`config.mk`:
```
export PLATFORM = ihp-sg13g2
export DESIGN_NAME = dma_axil_csr
export DESIGN_NICKNAME = d
export VERILOG_FILES = /design/src/rtl/dma_csr_pkg.sv /design/src/rtl/dma_axil_csr.sv
export SDC_FILE = /design/constraint.sdc
export NUM_CORES = 1
export LEC_CHECK = 0
export ABC_AREA = 0
export BUFFER_PORTS_ARGS = -buffer_cell sg13g2_buf_2
export CAP_MARGIN = 20
export CORE_ASPECT_RATIO = 1.75
export CORE_MARGIN = 25
export CORE_UTILIZATION = 35
export DETAILED_ROUTE_END_ITERATION = 7
export PLACE_DENSITY = 0.57
export SYNTH_ARGS = -nofsm -noshare
export SYNTH_HDL_FRONTEND = slang
export SYNTH_SLANG_ARGS = --single-unit
```
`constraint.sdc`:
```
create_clock -name ACLK -period 2.3 [get_ports ACLK]
set_input_delay 0.115 -clock ACLK [delete_from_list [all_inputs] [get_ports ACLK]]
set_output_delay 0.115 -clock ACLK [all_outputs]
set_load 0.005 [all_outputs]
```
`src/rtl/dma_csr_pkg.sv`:
```
// Purpose: shared register map, bit positions, response codes and helpers for the DMA CSR block.
// Latency: n/a (declarations only).
// Backpressure: n/a.
package dma_csr_pkg;

  // Byte offsets of the five mapped registers (address bits [4:0]).
  localparam logic [4:0] CSR_CTRL   = 5'h00;
  localparam logic [4:0] CSR_STATUS = 5'h04;
  localparam logic [4:0] CSR_SRC    = 5'h08;
  localparam logic [4:0] CSR_DST    = 5'h0C;
  localparam logic [4:0] CSR_LEN    = 5'h10;

  // Bit positions inside CTRL and STATUS.
  localparam int CTRL_START  = 0;
  localparam int CTRL_IRQ_EN = 1;
  localparam int ST_BUSY     = 0;
  localparam int ST_DONE     = 1;
  localparam int ST_ERR      = 2;

  typedef logic [1:0] resp_t;
  localparam resp_t RESP_OKAY   = 2'b00;
  localparam resp_t RESP_SLVERR = 2'b10;

  // One captured write-data beat.
  typedef struct packed {
    logic [31:0] dat;
    logic [3:0]  strb;
  } wbeat_t;

  // Byte-lane merge of new data into an existing register value.
  function automatic logic [31:0] apply_strb(input logic [31:0] old_val,
                                             input logic [31:0] new_val,
                                             input logic [3:0]  strb);
    logic [31:0] res;
    res = old_val;
    for (int i = 0; i < 4; i++) begin
      if (strb[i]) res[8*i +: 8] = new_val[8*i +: 8];
    end
    return res;
  endfunction

endpackage

```
`src/rtl/dma_axil_csr.sv`:
```
// Purpose: AXI-Lite slave CSR file for the DMA engine (CTRL, STATUS, SRC, DST, LEN) plus level irq.
// Latency: write commits on the edge of the later AW/W handshake (BVALID next cycle); read data one cycle after AR.
// Backpressure: AW/W stall while their holding register is full or BVALID is pending; AR stalls while RVALID is pending.
// Ports: ACLK/ARESETN clock and async active-low reset; AW/W/B/AR/R AXI-Lite slave channels;
//        src_addr_o/dst_addr_o/len_o/start_o controls to the engine; busy_i/done_i/err_i status in; irq_o to host.
module dma_axil_csr
  import dma_csr_pkg::*;
#(
  parameter int ADDR_WIDTH = 32,
  parameter int DATA_WIDTH = 32
) (
  input  logic                    ACLK,
  input  logic                    ARESETN,
  input  logic [ADDR_WIDTH-1:0]   AWADDR,
  input  logic                    AWVALID,
  output logic                    AWREADY,
  input  logic [DATA_WIDTH-1:0]   WDATA,
  input  logic [DATA_WIDTH/8-1:0] WSTRB,
  input  logic                    WVALID,
  output logic                    WREADY,
  output logic [1:0]              BRESP,
  output logic                    BVALID,
  input  logic                    BREADY,
  input  logic [ADDR_WIDTH-1:0]   ARADDR,
  input  logic                    ARVALID,
  output logic                    ARREADY,
  output logic [DATA_WIDTH-1:0]   RDATA,
  output logic [1:0]              RRESP,
  output logic                    RVALID,
  input  logic                    RREADY,
  output logic [31:0]             src_addr_o,
  output logic [31:0]             dst_addr_o,
  output logic [31:0]             len_o,
  output logic                    start_o,
  input  logic                    busy_i,
  input  logic                    done_i,
  input  logic                    err_i,
  output logic                    irq_o
);

  // Write-side state
  logic        aw_full_q, w_full_q, bvalid_q, start_q;
  logic [4:0]  aw_addr_q;
  wbeat_t      w_q;
  resp_t       bresp_q;
  logic        irq_en_q, done_q, err_q;
  logic [31:0] src_q, dst_q, len_q;
  // Read-side state
  logic        rvalid_q;
  logic [31:0] rdata_q;
  resp_t       rresp_q;

  // Next-state values
  logic        irq_en_d, done_d, err_d, start_d, clr_done, clr_err;
  logic [31:0] src_d, dst_d, len_d, rdata_d;
  resp_t       bresp_d, rresp_d;

  logic        aw_hs, w_hs, ar_hs, wr_commit;
  logic [4:0]  wr_addr;
  wbeat_t      w_in, wr_beat;

  // Upper address bits are not decoded.
  logic unused_addr_bits;
  assign unused_addr_bits = ^{AWADDR[ADDR_WIDTH-1:5], ARADDR[ADDR_WIDTH-1:5]};

  assign AWREADY = !aw_full_q && !bvalid_q;
  assign WREADY  = !w_full_q && !bvalid_q;
  assign ARREADY = !rvalid_q;

  assign aw_hs = AWVALID && AWREADY;
  assign w_hs  = WVALID && WREADY;
  assign ar_hs = ARVALID && ARREADY;

  // Commit on the handshake edge itself: each half comes either from its
  // holding register or straight off the bus when it arrives this cycle.
  assign w_in      = {WDATA, WSTRB};
  assign wr_addr   = aw_full_q ? aw_addr_q : AWADDR[4:0];
  assign wr_beat   = w_full_q ? w_q : w_in;
  assign wr_commit = (aw_full_q || aw_hs) && (w_full_q || w_hs) && !bvalid_q;

  always_comb begin
    irq_en_d = irq_en_q;
    src_d    = src_q;
    dst_d    = dst_q;
    len_d    = len_q;
    start_d  = 1'b0;
    bresp_d  = RESP_OKAY;
    clr_done = 1'b0;
    clr_err  = 1'b0;
    if (wr_commit) begin
      // Full 5-bit compare: misaligned and unmapped offsets both fall to default.
      case (wr_addr)
        CSR_CTRL: begin
          if (wr_beat.strb[0]) begin
            irq_en_d = wr_beat.dat[CTRL_IRQ_EN];
            if (wr_beat.dat[CTRL_START]) begin
              if (busy_i) bresp_d = RESP_SLVERR;
              else        start_d = 1'b1;
            end
          end
        end
        CSR_STATUS: begin
          clr_done = wr_beat.strb[0] && wr_beat.dat[ST_DONE];
          clr_err  = wr_beat.strb[0] && wr_beat.dat[ST_ERR];
        end
        CSR_SRC: src_d = apply_strb(src_q, wr_beat.dat, wr_beat.strb);
        CSR_DST: dst_d = apply_strb(dst_q, wr_beat.dat, wr_beat.strb);
        CSR_LEN: len_d = apply_strb(len_q, wr_beat.dat, wr_beat.strb);
        default: bresp_d = RESP_SLVERR;
      endcase
    end
    // Engine events take priority over a same-cycle W1C.
    done_d = done_i || (done_q && !clr_done);
    err_d  = err_i  || (err_q  && !clr_err);
  end

  always_ff @(posedge ACLK or negedge ARESETN) begin
    if (!ARESETN) begin
      aw_full_q <= 1'b0;
      aw_addr_q <= '0;
      w_full_q  <= 1'b0;
      w_q       <= '0;
      bvalid_q  <= 1'b0;
      bresp_q   <= RESP_OKAY;
      start_q   <= 1'b0;
      irq_en_q  <= 1'b0;
      done_q    <= 1'b0;
      err_q     <= 1'b0;
      src_q     <= '0;
      dst_q     <= '0;
      len_q     <= '0;
    end else begin
      start_q  <= start_d;
      irq_en_q <= irq_en_d;
      done_q   <= done_d;
      err_q    <= err_d;
      src_q    <= src_d;
      dst_q    <= dst_d;
      len_q    <= len_d;
      if (aw_hs) begin
        aw_full_q <= 1'b1;
        aw_addr_q <= AWADDR[4:0];
      end
      if (w_hs) begin
        w_full_q <= 1'b1;
        w_q      <= w_in;
      end
      if (wr_commit) begin
        bvalid_q <= 1'b1;
        bresp_q  <= bresp_d;
      end else if (bvalid_q && BREADY) begin
        bvalid_q  <= 1'b0;
        aw_full_q <= 1'b0;
        w_full_q  <= 1'b0;
      end
    end
  end

  // Read mux works from current register state, so a read colliding with a
  // write commit returns the pre-write value.
  always_comb begin
    rdata_d = '0;
    rresp_d = RESP_OKAY;
    case (ARADDR[4:0])
      CSR_CTRL:   rdata_d[CTRL_IRQ_EN] = irq_en_q;
      CSR_STATUS: begin
        rdata_d[ST_BUSY] = busy_i;
        rdata_d[ST_DONE] = done_q;
        rdata_d[ST_ERR]  = err_q;
      end
      CSR_SRC:    rdata_d = src_q;
      CSR_DST:    rdata_d = dst_q;
      CSR_LEN:    rdata_d = len_q;
      default:    rresp_d = RESP_SLVERR;
    endcase
  end

  always_ff @(posedge ACLK or negedge ARESETN) begin
    if (!ARESETN) begin
      rvalid_q <= 1'b0;
      rdata_q  <= '0;
      rresp_q  <= RESP_OKAY;
    end else if (ar_hs) begin
      rvalid_q <= 1'b1;
      rdata_q  <= rdata_d;
      rresp_q  <= rresp_d;
    end else if (rvalid_q && RREADY) begin
      rvalid_q <= 1'b0;
    end
  end

  assign BVALID     = bvalid_q;
  assign BRESP      = bresp_q;
  assign RVALID     = rvalid_q;
  assign RDATA      = rdata_q;
  assign RRESP      = rresp_q;
  assign src_addr_o = src_q;
  assign dst_addr_o = dst_q;
  assign len_o      = len_q;
  assign start_o    = start_q;
  assign irq_o      = irq_en_q && (done_q || err_q);

endmodule

```
### Word level (Yosys, flattened, before mapping)

Index checks and enable logic that the tools add are counted.
W data, S select, Z words.

* input port bits: 110
* latch bits: 0
* flip-flop bits (word level): 181
* logic and storage cells: 108
* memory bits (writable): 0
* ROM bits: 0
* output and inout port bits: 139
* memories: 0

* reduce and logical (&&, ||, !) cells: 44
* mux-type cells: 30
* eq/ne operators: 8
* divide/modulo/power cells: 0
* $lt $le $gt $ge: 0
* shifts and indexed selects: 0
* bitwise logic cells: 0
* add/subtract/negate cells: 0
* $mul: 0

Operators by type and width (number)
* $pmux W29 S3: 1
* $reduce_and A3 Y1: 13
* $mux W36: 1
* $eq A5 B4 Y1 const B: 4
* $mux W1: 19
* $logic_and A1 B1 Y1: 14
* $eq A5 B3 Y1 const B: 2
* $eq A5 B5 Y1 const B: 2
* $logic_not A5 Y1: 2
* $mux W2: 4
* $pmux W1 S4: 2
* $logic_not A1 Y1: 6
* $logic_or A1 B1 Y1: 5
* $mux W5: 1
* $pmux W1 S5: 1
* $reduce_or A5 Y1: 1
* $pmux W2 S2: 1
* $reduce_bool A2 Y1: 2
* $reduce_or A4 Y1: 1

### Depth between registers and ports, before layout

Gate-level depths: netlist of run 1.

* depth after elaboration: 10
* mapped depth: 8
* gate-level depth less buffers: 4

### Least setup slack after synthesis of run 1

Ideal clock, no wire load.

* kind: register to register
* start point: register aw_full_q
* end point: register len_q[0] (netlist: len_o[0])
* data arrival time: 1.038 ns
* setup time: 0.122 ns
* cell stages (with the launch flop): 8
* buffers on the path: 3
* period minus slack after synthesis: 1.160 ns
* data required time: 2.178 ns
* setup slack: 1.140 ns
* path through: dfrbpq_1 buf_8 nor2_1 or3_1 buf_1 nor4_1 buf_2 mux2_1

* word-level cells in the longest chain between the ends: 7
* elaborated cells on any way between the ends: 9
* those cells by class: eq/ne: 1; mux: 1; reduce/logical: 7

RTL lines
* start: declaration: line dma_axil_csr.sv:42 `logic aw_full_q, w_full_q, bvalid_q, start_q;`
* start signal: assignment: line dma_axil_csr.sv:119 `aw_full_q <= 1'b0;`
* start signal: assignment: line dma_axil_csr.sv:141 `aw_full_q <= 1'b1;`
* start signal: assignment: line dma_axil_csr.sv:153 `aw_full_q <= 1'b0;`
* $logic_not A1 Y1: line dma_axil_csr.sv:66 `assign AWREADY = !aw_full_q && !bvalid_q;`
* $logic_and A1 B1 Y1: line dma_axil_csr.sv:66
* $logic_and A1 B1 Y1: line dma_axil_csr.sv:70 `assign aw_hs = AWVALID && AWREADY;`
* $logic_or A1 B1 Y1: line dma_axil_csr.sv:79 `assign wr_commit = (aw_full_q || aw_hs) && (w_full_q || w_hs) && !bvalid_q;`
* $logic_and A1 B1 Y1 (2 in a row): line dma_axil_csr.sv:79
* $reduce_and A3 Y1 (no source line) *
* end signal: assignment: line dma_axil_csr.sv:139 `len_q <= len_d;`
* end: declaration: line dma_axil_csr.sv:47 `logic [31:0] src_q, dst_q, len_q;`

Mark *: on every way between the ends. The rest lies on a longest branch, timed or not.
A chain may end at the register's enable or synchronous reset.

### Worst setup path in the final report of run 1

* start point: register w_full_q
* end point: register src_q[4] (netlist: src_addr_o[4])

* word-level cells in the longest chain between the ends: 7
* elaborated cells on any way between the ends: 8
* those cells by class: mux: 1; reduce/logical: 7

RTL lines
* start: declaration: line dma_axil_csr.sv:42
* start signal: assignment: line dma_axil_csr.sv:121 `w_full_q <= 1'b0;`
* start signal: assignment: line dma_axil_csr.sv:145 `w_full_q <= 1'b1;`
* start signal: assignment: line dma_axil_csr.sv:154 `w_full_q <= 1'b0;`
* $logic_not A1 Y1: line dma_axil_csr.sv:67 `assign WREADY = !w_full_q && !bvalid_q;`
* $logic_and A1 B1 Y1: line dma_axil_csr.sv:67
* $logic_and A1 B1 Y1: line dma_axil_csr.sv:71 `assign w_hs = WVALID && WREADY;`
* $logic_or A1 B1 Y1: line dma_axil_csr.sv:79
* $logic_and A1 B1 Y1 (2 in a row): line dma_axil_csr.sv:79
* $reduce_and A3 Y1 (no source line)
* end signal: assignment: line dma_axil_csr.sv:137 `src_q <= src_d;`
* end: declaration: line dma_axil_csr.sv:47

Several ways; a longest one is shown, not always the timed one.

==> results of run 1 <==
-- flip-flops by register name (all words and copies together) (netlist names), 5 cells and up --
register and count:
w_q 36, RDATA 32, dst_addr_o 32, len_o 32, src_addr_o 32, aw_addr_q 5
-- layout make-up --
type,count,area [sq um]
fillers,2303,21700
inverters,43,234
multi-input cells,359,5030
repair buffers,328,3180
clock buffers,49,1500
flip-flops and latches,179,8770
clock inverters,13,70.8
tie cells,2,14.5
-- kinds of logic (layout without fill, tap and decap cells) --
family	Yosys count	in the layout	share of synthesized area
buf+inv	92	433	0.0496
flops	179	179	0.604
compound gates	113	113	0.0793
mux	175	175	0.219
other cells	1	2	0.000500
simple gates	71	71	0.0483
-- metal layers --
metal | global-route usage | up-vias
Metal5 | 0 | -
Metal4 | 0 | 0
Metal3 | 0.109 | 83
Metal2 | 0.185 | 2758
Metal1 | - | 3099
-- worst reg2reg max path, delay by kind of cell (launching register included) --
kind	cells	stage delay, ns
mux	2	0.35
simple gates	2	0.40
buf+inv	2	0.50
flops	1	0.30
-- synth_stat cells --
cell / instances
sg13g2_dfrbpq_1: 179
sg13g2_mux2_1: 175
sg13g2_a22oi_1: 59
sg13g2_inv_1: 43
sg13g2_a21oi_1: 39
sg13g2_buf_2: 19
sg13g2_buf_1: 18
sg13g2_buf_4: 11
sg13g2_nor2_1: 11
sg13g2_nand2_1: 10
sg13g2_nand4_1: 10
sg13g2_o21ai_1: 10
sg13g2_nor3_1: 9
sg13g2_nor4_1: 8
sg13g2_and4_1: 6
sg13g2_nand2b_1: 4
sg13g2_nor2b_1: 4
sg13g2_a21o_1: 3
sg13g2_a221oi_1: 2
sg13g2_nand3_1: 2
sg13g2_nand3b_1: 2
sg13g2_or3_1: 2
sg13g2_and3_1: 1
sg13g2_buf_8: 1
sg13g2_nor4_2: 1
sg13g2_or2_1: 1
sg13g2_tielo: 1
-- metrics by stage --
| stage | total power [mW] | setup WS (ns) | area, sq um |
|---|---|---|---|
| final | 11.7 | 0.632 | 18800 |
| after global routing | 12.3 | 0.465 | 18800 |
| after CTS | 11.9 | 0.593 | 18800 |
| after detailed placement | 8.70 | 0.599 | 16400 |
| after global placement | 8.67 | 0.592 | 16400 |
| after floorplan | 7.57 | 1.14 | 14500 |
-- power breakdown --
group | switching, mW | internal (mW)
Combinational | 1.02 | 1.37
Sequential | 0.504 | 5.77
Clock | 1.01 | 2.08
Total | 2.53 | 9.22
-- worst paths after layout --
kind	startpoint	endpoint	slack (ns)	depth (start not counted)
worst max-delay path	w_full_q$_DFF_PN0_	src_addr_o[4]$_DFFE_PN0P_	0.63	6
worst min-delay path	ARADDR[4]	RRESP[1]$_DFFE_PN0P_	0.05	4
min in group asynchronous	ARESETN	src_addr_o[6]$_DFFE_PN0P_	0.36	2
worst max register to register	w_full_q$_DFF_PN0_	src_addr_o[4]$_DFFE_PN0P_	0.63	6
worst min register to register	RDATA[1]$_DFFE_PN0P_	RDATA[1]$_DFFE_PN0P_	0.28	2
max in group asynchronous	ARESETN	dst_addr_o[21]$_DFFE_PN0P_	1.16	5
-- layout by cell type, fill, tap and decap left out --
master	netlist	final
sg13g2_and3_1	1	1
sg13g2_nand3_1	2	2
sg13g2_dlygate4sd3_1	0	49
sg13g2_a21o_1	3	3
sg13g2_nand3b_1	2	2
sg13g2_nor2b_1	4	4
sg13g2_a22oi_1	59	59
sg13g2_dfrbpq_1	179	179
sg13g2_inv_1	43	56
sg13g2_o21ai_1	10	10
sg13g2_buf_8	1	33
sg13g2_a21oi_1	39	39
sg13g2_nand4_1	10	10
sg13g2_nor2_1	11	11
sg13g2_and4_1	6	6
sg13g2_nor3_1	9	9
sg13g2_or2_1	1	1
sg13g2_nand2b_1	4	4
sg13g2_or3_1	2	2
sg13g2_mux2_1	175	175
sg13g2_buf_2	19	193
sg13g2_buf_16	0	16
sg13g2_nand2_1	10	10
sg13g2_a221oi_1	2	2
sg13g2_nor4_2	1	1
sg13g2_tielo	1	2
sg13g2_buf_1	18	86
sg13g2_nor4_1	8	8
==> metrics, run 1 <==
run status finished, violations left; violations in the final reports max-fanout violations; worst-margin pin slew 0.569 ns; average wire per cell in the routed design 36.0 um; Non-Filler Instances 973; setup_tns 0 ns; register bit count reported by yosys 179; Yosys top cell by area sg13g2_dfrbpq_1; data required time of the worst path 2.56 ns; row count 70; Core ar. 40500 sq um; Routed Metal3 length 15200 um; leakage power 1500 nW; CTS tree built; hold-fix buffers at CTS 49; max-cap check violation count 0; Final Critical Period 1.67 ns; Critical Path Max Stage Delay 0.30 ns; Yosys Warn Count 1; maximum buffer depth of the clock tree 3; post-route fraction of the period consumed by the critical path 0.725; top layer reached by signal wires Metal4; worst IR drop on VDD 4740 uV; maximum frequency from static timing analysis 599 MHz; largest clock skew in the final design 0.00531 ns; routed wire length 35000 um; worst hold margin 0.0487 ns; die span in y 320 um; remaining global-route overflow 0; Critical Setup Path Class register to register; Initial Util 0.359; pwr/cell area 625 nW/um^2; number of buffer and inverter instances along the worst setup path 2; fraction of the yosys area taken by sequential cells 0.604; number of tap instances 0; Avg Synthesized Cell Area 23.0 sq um; clock insertion delay at the later pin of the skew report 0.38 ns; wire length of the first global-routing pass 51000 um; Critical Path Fanout Max 8; worst endpoint data arrival time 1.93 ns; Top Ports 249; number of different library cells in the post-synthesis netlist 27; list of cells traversed by the critical path buf_1 -> mux2_1 -> nor2b_1 -> nand4_1 -> buf_1 -> mux2_1; Syn Std Cell Area 14500 sq um; die outline width 204 um; largest net degree at the start of global routing 17; Util after Layout 0.464; buffers added on ports 192; DR vias 5940; Die Outline Area 65200 sq um; path category of the worst min-delay check input pin to register; unrepaired setup endpoints after global routing false; Pins Over Slew Limit 0; number of placed instances with taps included 862; number of nets at the end of the flow 1072; crit start category register; vias in the first global route 6297; relative area change from synthesis to final layout 29.4%; number of max-fanout violations in the final report 1; post-detailed-route count of antenna-violating nets 0; DR vias/cell 6.10; total number of clock tree sinks 179; number of antenna violations at the first check in global routing 0; CP max stage cell sg13g2_dfrbpq_1; top cell family by delay on the critical path buffers and inverters; Post-CTS Setup Inserts 0; Gates resized, CTS repair 0; final hold viol count 0; top area cells in the synthesized netlist sg13g2_dfrbpq_1, sg13g2_mux2_1, sg13g2_a22oi_1, sg13g2_a21oi_1, sg13g2_inv_1; WL Metal2 19400 um; CTS clock-pin slew for the worst setup and hold paths 0.03 ns; clock root buffer sg13g2_buf_8; Gate Count Post-Synth 631; detailed-placement wirelength estimate 27300 um; number of inserted diodes 0; # DRC 0; drt pass-1 iters 4; overall global routing resource usage 0.0715; CP endpoint kind register; total CTS buffers 49; tightest slew margin relative to the limit 0.773; Max H-tree Level 5; area share of the largest cell type after synthesis 0.604; drt first-iter violations 404; global placement routability congestion 0.550; final setup violation count 0; Metal4 WL 400 um; layout cell share with drive strength beyond 1 0.250
No activity file was read; power rests on OpenSTA's default activity.
==> inputs of run 2 (changes only) <==
==> constraint.sdc (replaced) <==
create_clock -name ACLK -period 1.62 [get_ports ACLK]
set_input_delay 0.081 -clock ACLK [delete_from_list [all_inputs] [get_ports ACLK]]
set_output_delay 0.081 -clock ACLK [all_outputs]
set_load 0.005 [all_outputs]
==> run 2 against run 1 <==
Compared with the run above:
- the run still ends with max-fanout violations unresolved
- critical endpoint is now dst_addr_o[3]$_DFFE_PN0P_
- clock-buffer cell count is the same
- total power grew 42%
- largest cell class unchanged
- combinational power grew 43%
- worst hold slack gained 0.0016 ns
==> metrics, run 2 (same netlist as run 1, synthesis figures left out) <==
post-detailed-route count of antenna-violating nets 0 (unchanged); Critical Path Fanout Max 8 (unchanged); number of inserted diodes 0 (unchanged); cell area after placement 16600 sq um (+1.2%); number of buffer and inverter instances along the worst setup path 3 (+1); final setup violation count 0 (unchanged); leading cell types in the layout, fill and taps excluded sg13g2_buf_2, sg13g2_dfrbpq_1, sg13g2_mux2_1; Gates resized, CTS repair 0 (unchanged); maximum buffer depth of the clock tree 3 (unchanged); final hold viol count 0 (unchanged); total number of clock tree sinks 179 (unchanged); list of cells traversed by the critical path buf_1 -> buf_1 -> nand3_1 -> o21ai_1 -> nand4_1 -> buf_2 -> mux2_1; DR vias/cell 5.97 (-2.1%); wire length of the first global-routing pass 51400 um (+0.78%); post-route fraction of the period consumed by the critical path 0.887 (+0.162); net switching fraction of the power 0.215 (about the same); relative area change from synthesis to final layout 30.7%; run status finished, violations left; number of max-fanout violations in the final report 1 (unchanged); row count 70 (unchanged); Initial Util 0.359 (unchanged); die span in y 320 um (unchanged); maximum frequency from static timing analysis 696 MHz (+16%); Internal Power 13.1 mW (+42%); CP endpoint kind register; drt pass-1 iters 4 (unchanged); buffers added on ports 192 (unchanged); violations in the final reports max-fanout violations; Die Outline Area 65200 sq um (unchanged); power dissipated by switching net loads 3.59 mW (+42%); Core ar. 40500 sq um (unchanged); overall global routing resource usage 0.0718 (+0.000355); Filler Cells Inserted 2285 (-0.78%); most common cell after layout, fill and taps aside sg13g2_buf_2; DR vias 5897 (-0.72%); data required time of the worst path 1.88 ns (-0.68 ns); Post-Layout Inst Area 19000 sq um (+1.0%); crit start category register; Final Critical Period 1.44 ns (-0.230 ns); largest net degree at the start of global routing 17 (unchanged); leakage power 1490 nW (-0.51%); die outline width 204 um (unchanged); number of antenna violations at the first check in global routing 0 (unchanged); # DRC 0 (unchanged); register with the highest flop count w_q; clock insertion delay at the later pin of the skew report 0.38 ns (about the same); setup_tns 0 ns (unchanged); total CTS buffers 49 (unchanged); clock root buffer sg13g2_buf_8; worst setup slack for register-to-register paths 0.18 ns (-0.45 ns); Pins Over Slew Limit 0 (unchanged); Critical Path Max Stage Delay 0.26 ns (-0.04 ns); remaining global-route overflow 0 (unchanged); sequential share of power 0.532 (-0.002); worst endpoint data arrival time 1.70 ns (-0.23 ns); Comb power frac 0.205 (+0.002); pwr/cell area 880 nW/um^2 (+41%); proportion of power drawn by the clock network 0.263 (about the same); CTS tree built; max-cap check violation count 0 (unchanged); detailed-placement wirelength estimate 27300 um (about the same); tightest slew margin relative to the limit 0.879 (+0.106); average wire per cell in the routed design 35.3 um (-1.7%); layout cell share with drive strength beyond 1 0.278 (+0.0279); unrepaired setup endpoints after global routing false; CTS clock-pin slew for the worst setup and hold paths 0.03 ns (about the same); drt first-iter violations 266 (-34%); Top Ports 249 (unchanged); routed wire length 34900 um (-0.33%); flip-flop count of the largest register after layout 36 (unchanged); CP max stage cell sg13g2_dfrbpq_1; Crit path top cell by count sg13g2_buf_1; Max H-tree Level 5 (unchanged); worst hold margin 0.0503 ns (+0.00164 ns); worst IR drop on VDD 9890 uV (+110%); global placement routability congestion 0.548 (-0.27%); number of tap instances 0 (unchanged); worst-margin pin slew 0.304 ns (-0.265 ns); number of nets at the end of the flow 1086 (+1.3%); Util after Layout 0.469 (+0.00475); path category of the worst min-delay check input pin to register; largest clock skew in the final design 0.0124 ns (+0.00711 ns); vias in the first global route 6472 (+2.8%); Critical Setup Path Class register to register; top cell family by delay on the critical path buffers and inverters
==> run 2: layout make-up <==
cell class              count  area, sq um  area share
tie cells                   2         14.5    0.000764
repair buffers            342         3370       0.177
clock inverters            13         70.8     0.00373
flip-flops and latches    179         8770       0.462
clock buffers              49         1500      0.0792
multi-input cells         359         5030       0.265
inverters                  43          234      0.0123
==> run 2: what timing repair did <==
action                                 CTS  global route
hold buffers                            49             0
endpoints found under the hold margin   79             0
setup buffers                            0             0
==> run 2: worst register-to-register path: stages, from the launching register on <==
cell	delay [ns]
sg13g2_dfrbpq_1	0.26
sg13g2_buf_1	0.18
sg13g2_buf_1	0.12
sg13g2_nand3_1	0.09
sg13g2_o21ai_1	0.13
sg13g2_nand4_1	0.16
sg13g2_buf_2	0.21
sg13g2_mux2_1	0.17
==> run 2: worst paths after layout <==
| check | from | end | cells past startpoint |
|---|---|---|---|
| max | aw_full_q$_DFF_PN0_ | dst_addr_o[3]$_DFFE_PN0P_ | 7 |
| min | ARADDR[1] | RRESP[1]$_DFFE_PN0P_ | 4 |
| max reg2reg | aw_full_q$_DFF_PN0_ | dst_addr_o[3]$_DFFE_PN0P_ | 7 |
| min reg2reg | RDATA[0]$_DFFE_PN0P_ | RDATA[0]$_DFFE_PN0P_ | 2 |
| max in group asynchronous | ARESETN | src_addr_o[27]$_DFFE_PN0P_ | 4 |
| min in group asynchronous | ARESETN | w_q[3]$_DFFE_PN0P_ | 2 |
==> run 2: through the flow <==
step           total power, mW  worst slack [ns]  std cells
2_1_floorplan             10.8             0.460        632
3_3_place_gp              12.3             0.157        876
3_5_place_dp              12.4             0.190        876
4_1_cts                   16.9             0.162        987
5_1_grt                   17.5            0.0163        987
6_report                  16.7             0.182        987
==> run 2: per-layer routing <==
layer / up-vias / part of all wire / wire length [um] / global-route usage
Metal5: - / 0 / 0 / 0
Metal4: 0 / 0.015 / 521 / 0
Metal3: 69 / 0.44 / 15200 / 0.112
Metal2: 2699 / 0.55 / 19100 / 0.183
Metal1: 3129 / - / - / -
==> run 2: power groups by stage <==
stage | Combinational, mW | Clock, mW | Sequential [mW]
floorplan | 2.00 | 0 | 8.75
global placement | 3.38 | 0 | 8.95
detailed placement | 3.41 | 0 | 8.97
CTS | 3.50 | 4.44 | 8.92
global route | 3.79 | 4.67 | 9.06
finish | 3.42 | 4.40 | 8.90
==> inputs of run 3 (changes only) <==
==> constraint.sdc (replaced) <==
create_clock -name ACLK -period 1.4 [get_ports ACLK]
set_input_delay 0.07 -clock ACLK [delete_from_list [all_inputs] [get_ports ACLK]]
set_output_delay 0.07 -clock ACLK [all_outputs]
set_load 0.005 [all_outputs]
==> run 3 against run 2 <==
Compared with the run above:
- core utilization is 0.71 points higher
- worst hold slack better by 0.010 ns
- final cell count is 1.0% higher
- critical path depth is 1 lower
- cell area is 1.5% higher
- first-iteration DRC count is 18% higher
- largest cell class unchanged
- wire length is 2.5% higher
- clock skew is 0.0085 ns lower
- the flow still finishes with violations (max-fanout violations)
- global-route usage hardly changed
- critical endpoint is now dst_addr_o[10]$_DFFE_PN0P_
- setup slack worse by 0.15 ns
- total power is 17% higher
==> metrics, run 3 (same netlist as run 1, synthesis figures left out) <==
run status finished, violations left; violations in the final reports max-fanout violations; CP endpoint kind register; layout cell share with drive strength beyond 1 0.286 (+0.00825); final setup violation count 0 (unchanged); worst hold margin 0.0604 ns (+0.0101 ns); Non-Filler Instances 997 (+1.0%); # DRC 0 (unchanged); largest clock skew in the final design 0.00392 ns (-0.00850 ns); worst-margin pin slew 0.310 ns (+0.00623 ns); number of max-fanout violations in the final report 1 (unchanged); CP max stage cell sg13g2_dfrbpq_2; average wire per cell in the routed design 35.8 um (+1.4%); Critical Path Max Stage Delay 0.24 ns (-0.02 ns); Critical Setup Path Class register to register; routed wire length 35700 um (+2.5%); proportion of power drawn by the clock network 0.259 (-0.004); post-route fraction of the period consumed by the critical path 0.976 (+0.0883); die span in y 320 um (unchanged); tightest slew margin relative to the limit 0.876 (-0.00248); crit start category register; final worst-path setup slack 0.0339 ns (-0.148 ns); die outline width 204 um (unchanged); number of tap instances 0 (unchanged); overall global routing resource usage 0.0723 (+0.000488); leakage power 1480 nW (-1.1%); final hold viol count 0 (unchanged); cell area after placement 16800 sq um (+0.85%); clock root buffer sg13g2_buf_8; Post-Layout Inst Area 19300 sq um (+1.5%); Critical Path Fanout Max 8 (unchanged); number of antenna violations at the first check in global routing 0 (unchanged); path category of the worst min-delay check input pin to register; Max H-tree Level 5 (unchanged); Routed Metal3 length 15300 um (+0.17%); Final Critical Period 1.37 ns (-0.0715 ns); register with the highest flop count w_q; Initial Util 0.359 (unchanged); Die Outline Area 65200 sq um (unchanged); largest net degree at the start of global routing 17 (unchanged); vias in the first global route 6417 (-0.85%); worst IR drop on VDD 12000 uV (+21%); flip-flop count of the largest register after layout 36 (unchanged); drt pass-1 iters 4 (unchanged); maximum buffer depth of the clock tree 3 (unchanged); WL Metal2 19500 um (+2.0%); post-detailed-route count of antenna-violating nets 0 (unchanged); Util after Layout 0.476 (+0.00707); Comb power frac 0.212 (+0.007); CTS clock-pin slew for the worst setup and hold paths 0.03 ns (about the same); remaining global-route overflow 0 (unchanged); buffers added on ports 192 (unchanged); net switching fraction of the power 0.216 (+0.00114); total number of clock tree sinks 179 (unchanged); unrepaired setup endpoints after global routing true; DR vias 6057 (+2.7%); number of placed instances with taps included 880 (+0.46%); pwr/cell area 1010 nW/um^2 (+15%); Core ar. 40500 sq um (unchanged); list of cells traversed by the critical path mux2_2 -> nor4_2 -> buf_1 -> nand4_1 -> buf_4 -> mux2_1; Top Ports 249 (unchanged); max-cap check violation count 0 (unchanged); worst endpoint data arrival time 1.63 ns (-0.07 ns); wire length of the first global-routing pass 51300 um (about the same); Pins Over Slew Limit 0 (unchanged); data required time of the worst path 1.66 ns (-0.22 ns); number of inserted diodes 0 (unchanged); drt first-iter violations 313 (+18%); CTS tree built; number of nets at the end of the flow 1096 (+0.92%); global placement routability congestion 0.553 (+0.86%); detailed-placement wirelength estimate 27400 um (+0.50%); power dissipated by switching net loads 4.22 mW (+17%); clock insertion delay at the later pin of the skew report 0.38 ns (about the same); DR vias/cell 6.08 (+1.7%); sequential share of power 0.529 (-0.003); Filler Cells Inserted 2298 (+0.57%); Internal Power 15.3 mW (+17%); leading cell types in the layout, fill and taps excluded sg13g2_buf_2, sg13g2_dfrbpq_1, sg13g2_mux2_1; row count 70 (unchanged); maximum frequency from static timing analysis 732 MHz (+5.2%); relative area change from synthesis to final layout 32.7%; Metal4 WL 967 um (+86%); most common cell after layout, fill and taps aside sg13g2_buf_2; total CTS buffers 49 (unchanged); worst setup slack before clock tree synthesis -0.0461 ns (-0.236 ns)
-- run 3: cell types whose count changed in the layout (fill, tap and decap cells not counted), sizes merged --
cell	before	now
buf	342	352
-- run 3: power groups by stage --
stage,logic (mW),registers (mW),clock network [mW]
6_report,4.14,10.3,5.06
5_1_grt,4.54,10.5,5.35
4_1_cts,4.12,10.3,5.12
3_5_place_dp,4.02,10.4,0
3_3_place_gp,3.98,10.4,0
2_1_floorplan,2.32,10.1,0
-- run 3: through the flow --
step | TNS [ns] | total power [mW]
final | 0 | 19.5
after global routing | -0.529 | 20.4
after CTS | -0.417 | 19.6
after detailed placement | -0.501 | 14.4
after global placement | -0.270 | 14.3
after floorplan | 0 | 12.4
-- run 3: area by class of cell --
cell class	count	area, sq um	area share
inverter	43	234	0.0121
clock buffer	49	1500	0.0780
clock inverter	13	70.8	0.00367
sequential	179	8770	0.455
tie	2	14.5	0.000753
timing repair buffer	352	3610	0.187
multi-input combinational	359	5070	0.263
-- run 3: repair_timing --
action / in CTS / in global routing
setup buffers: 0 / 6
hold endpoints to repair: 91 / 0
pin swaps: 0 / 2
resized for setup: 5 / 11
cloned: 0 / 0
hold buffers: 49 / 0
endpoints found under the setup margin: 27 / 109
-- run 3: path summary, 6_finish.rpt --
| kind | to | slack (ns) | depth (start not counted) | start |
|---|---|---|---|---|
| max | dst_addr_o[10]$_DFFE_PN0P_ | 0.03 | 6 | aw_full_q$_DFF_PN0_ |
| min | RDATA[1]$_DFFE_PN0P_ | 0.06 | 4 | ARADDR[2] |
| max reg2reg | dst_addr_o[10]$_DFFE_PN0P_ | 0.03 | 6 | aw_full_q$_DFF_PN0_ |
| min reg2reg | RDATA[0]$_DFFE_PN0P_ | 0.28 | 2 | RDATA[0]$_DFFE_PN0P_ |
| max in group asynchronous | dst_addr_o[13]$_DFFE_PN0P_ | 0.89 | 3 | ARESETN |
| min in group asynchronous | w_q[3]$_DFFE_PN0P_ | 0.08 | 2 | ARESETN |
-- run 3: critical path: cells and delay by family (launching register included) --
family                 cells  cell delay, ns
and+or+nand+nor            2            0.34
muxes                      2            0.38
DFF                        1            0.24
buffers and inverters      2            0.29
-- run 3: metal layers --
| metal | global-route usage | part of all wire |
|---|---|---|
| Metal2 | 0.188 | 0.55 |
| Metal3 | 0.109 | 0.43 |
| Metal4 | 0 | 0.027 |
| Metal5 | 0 | 0 |
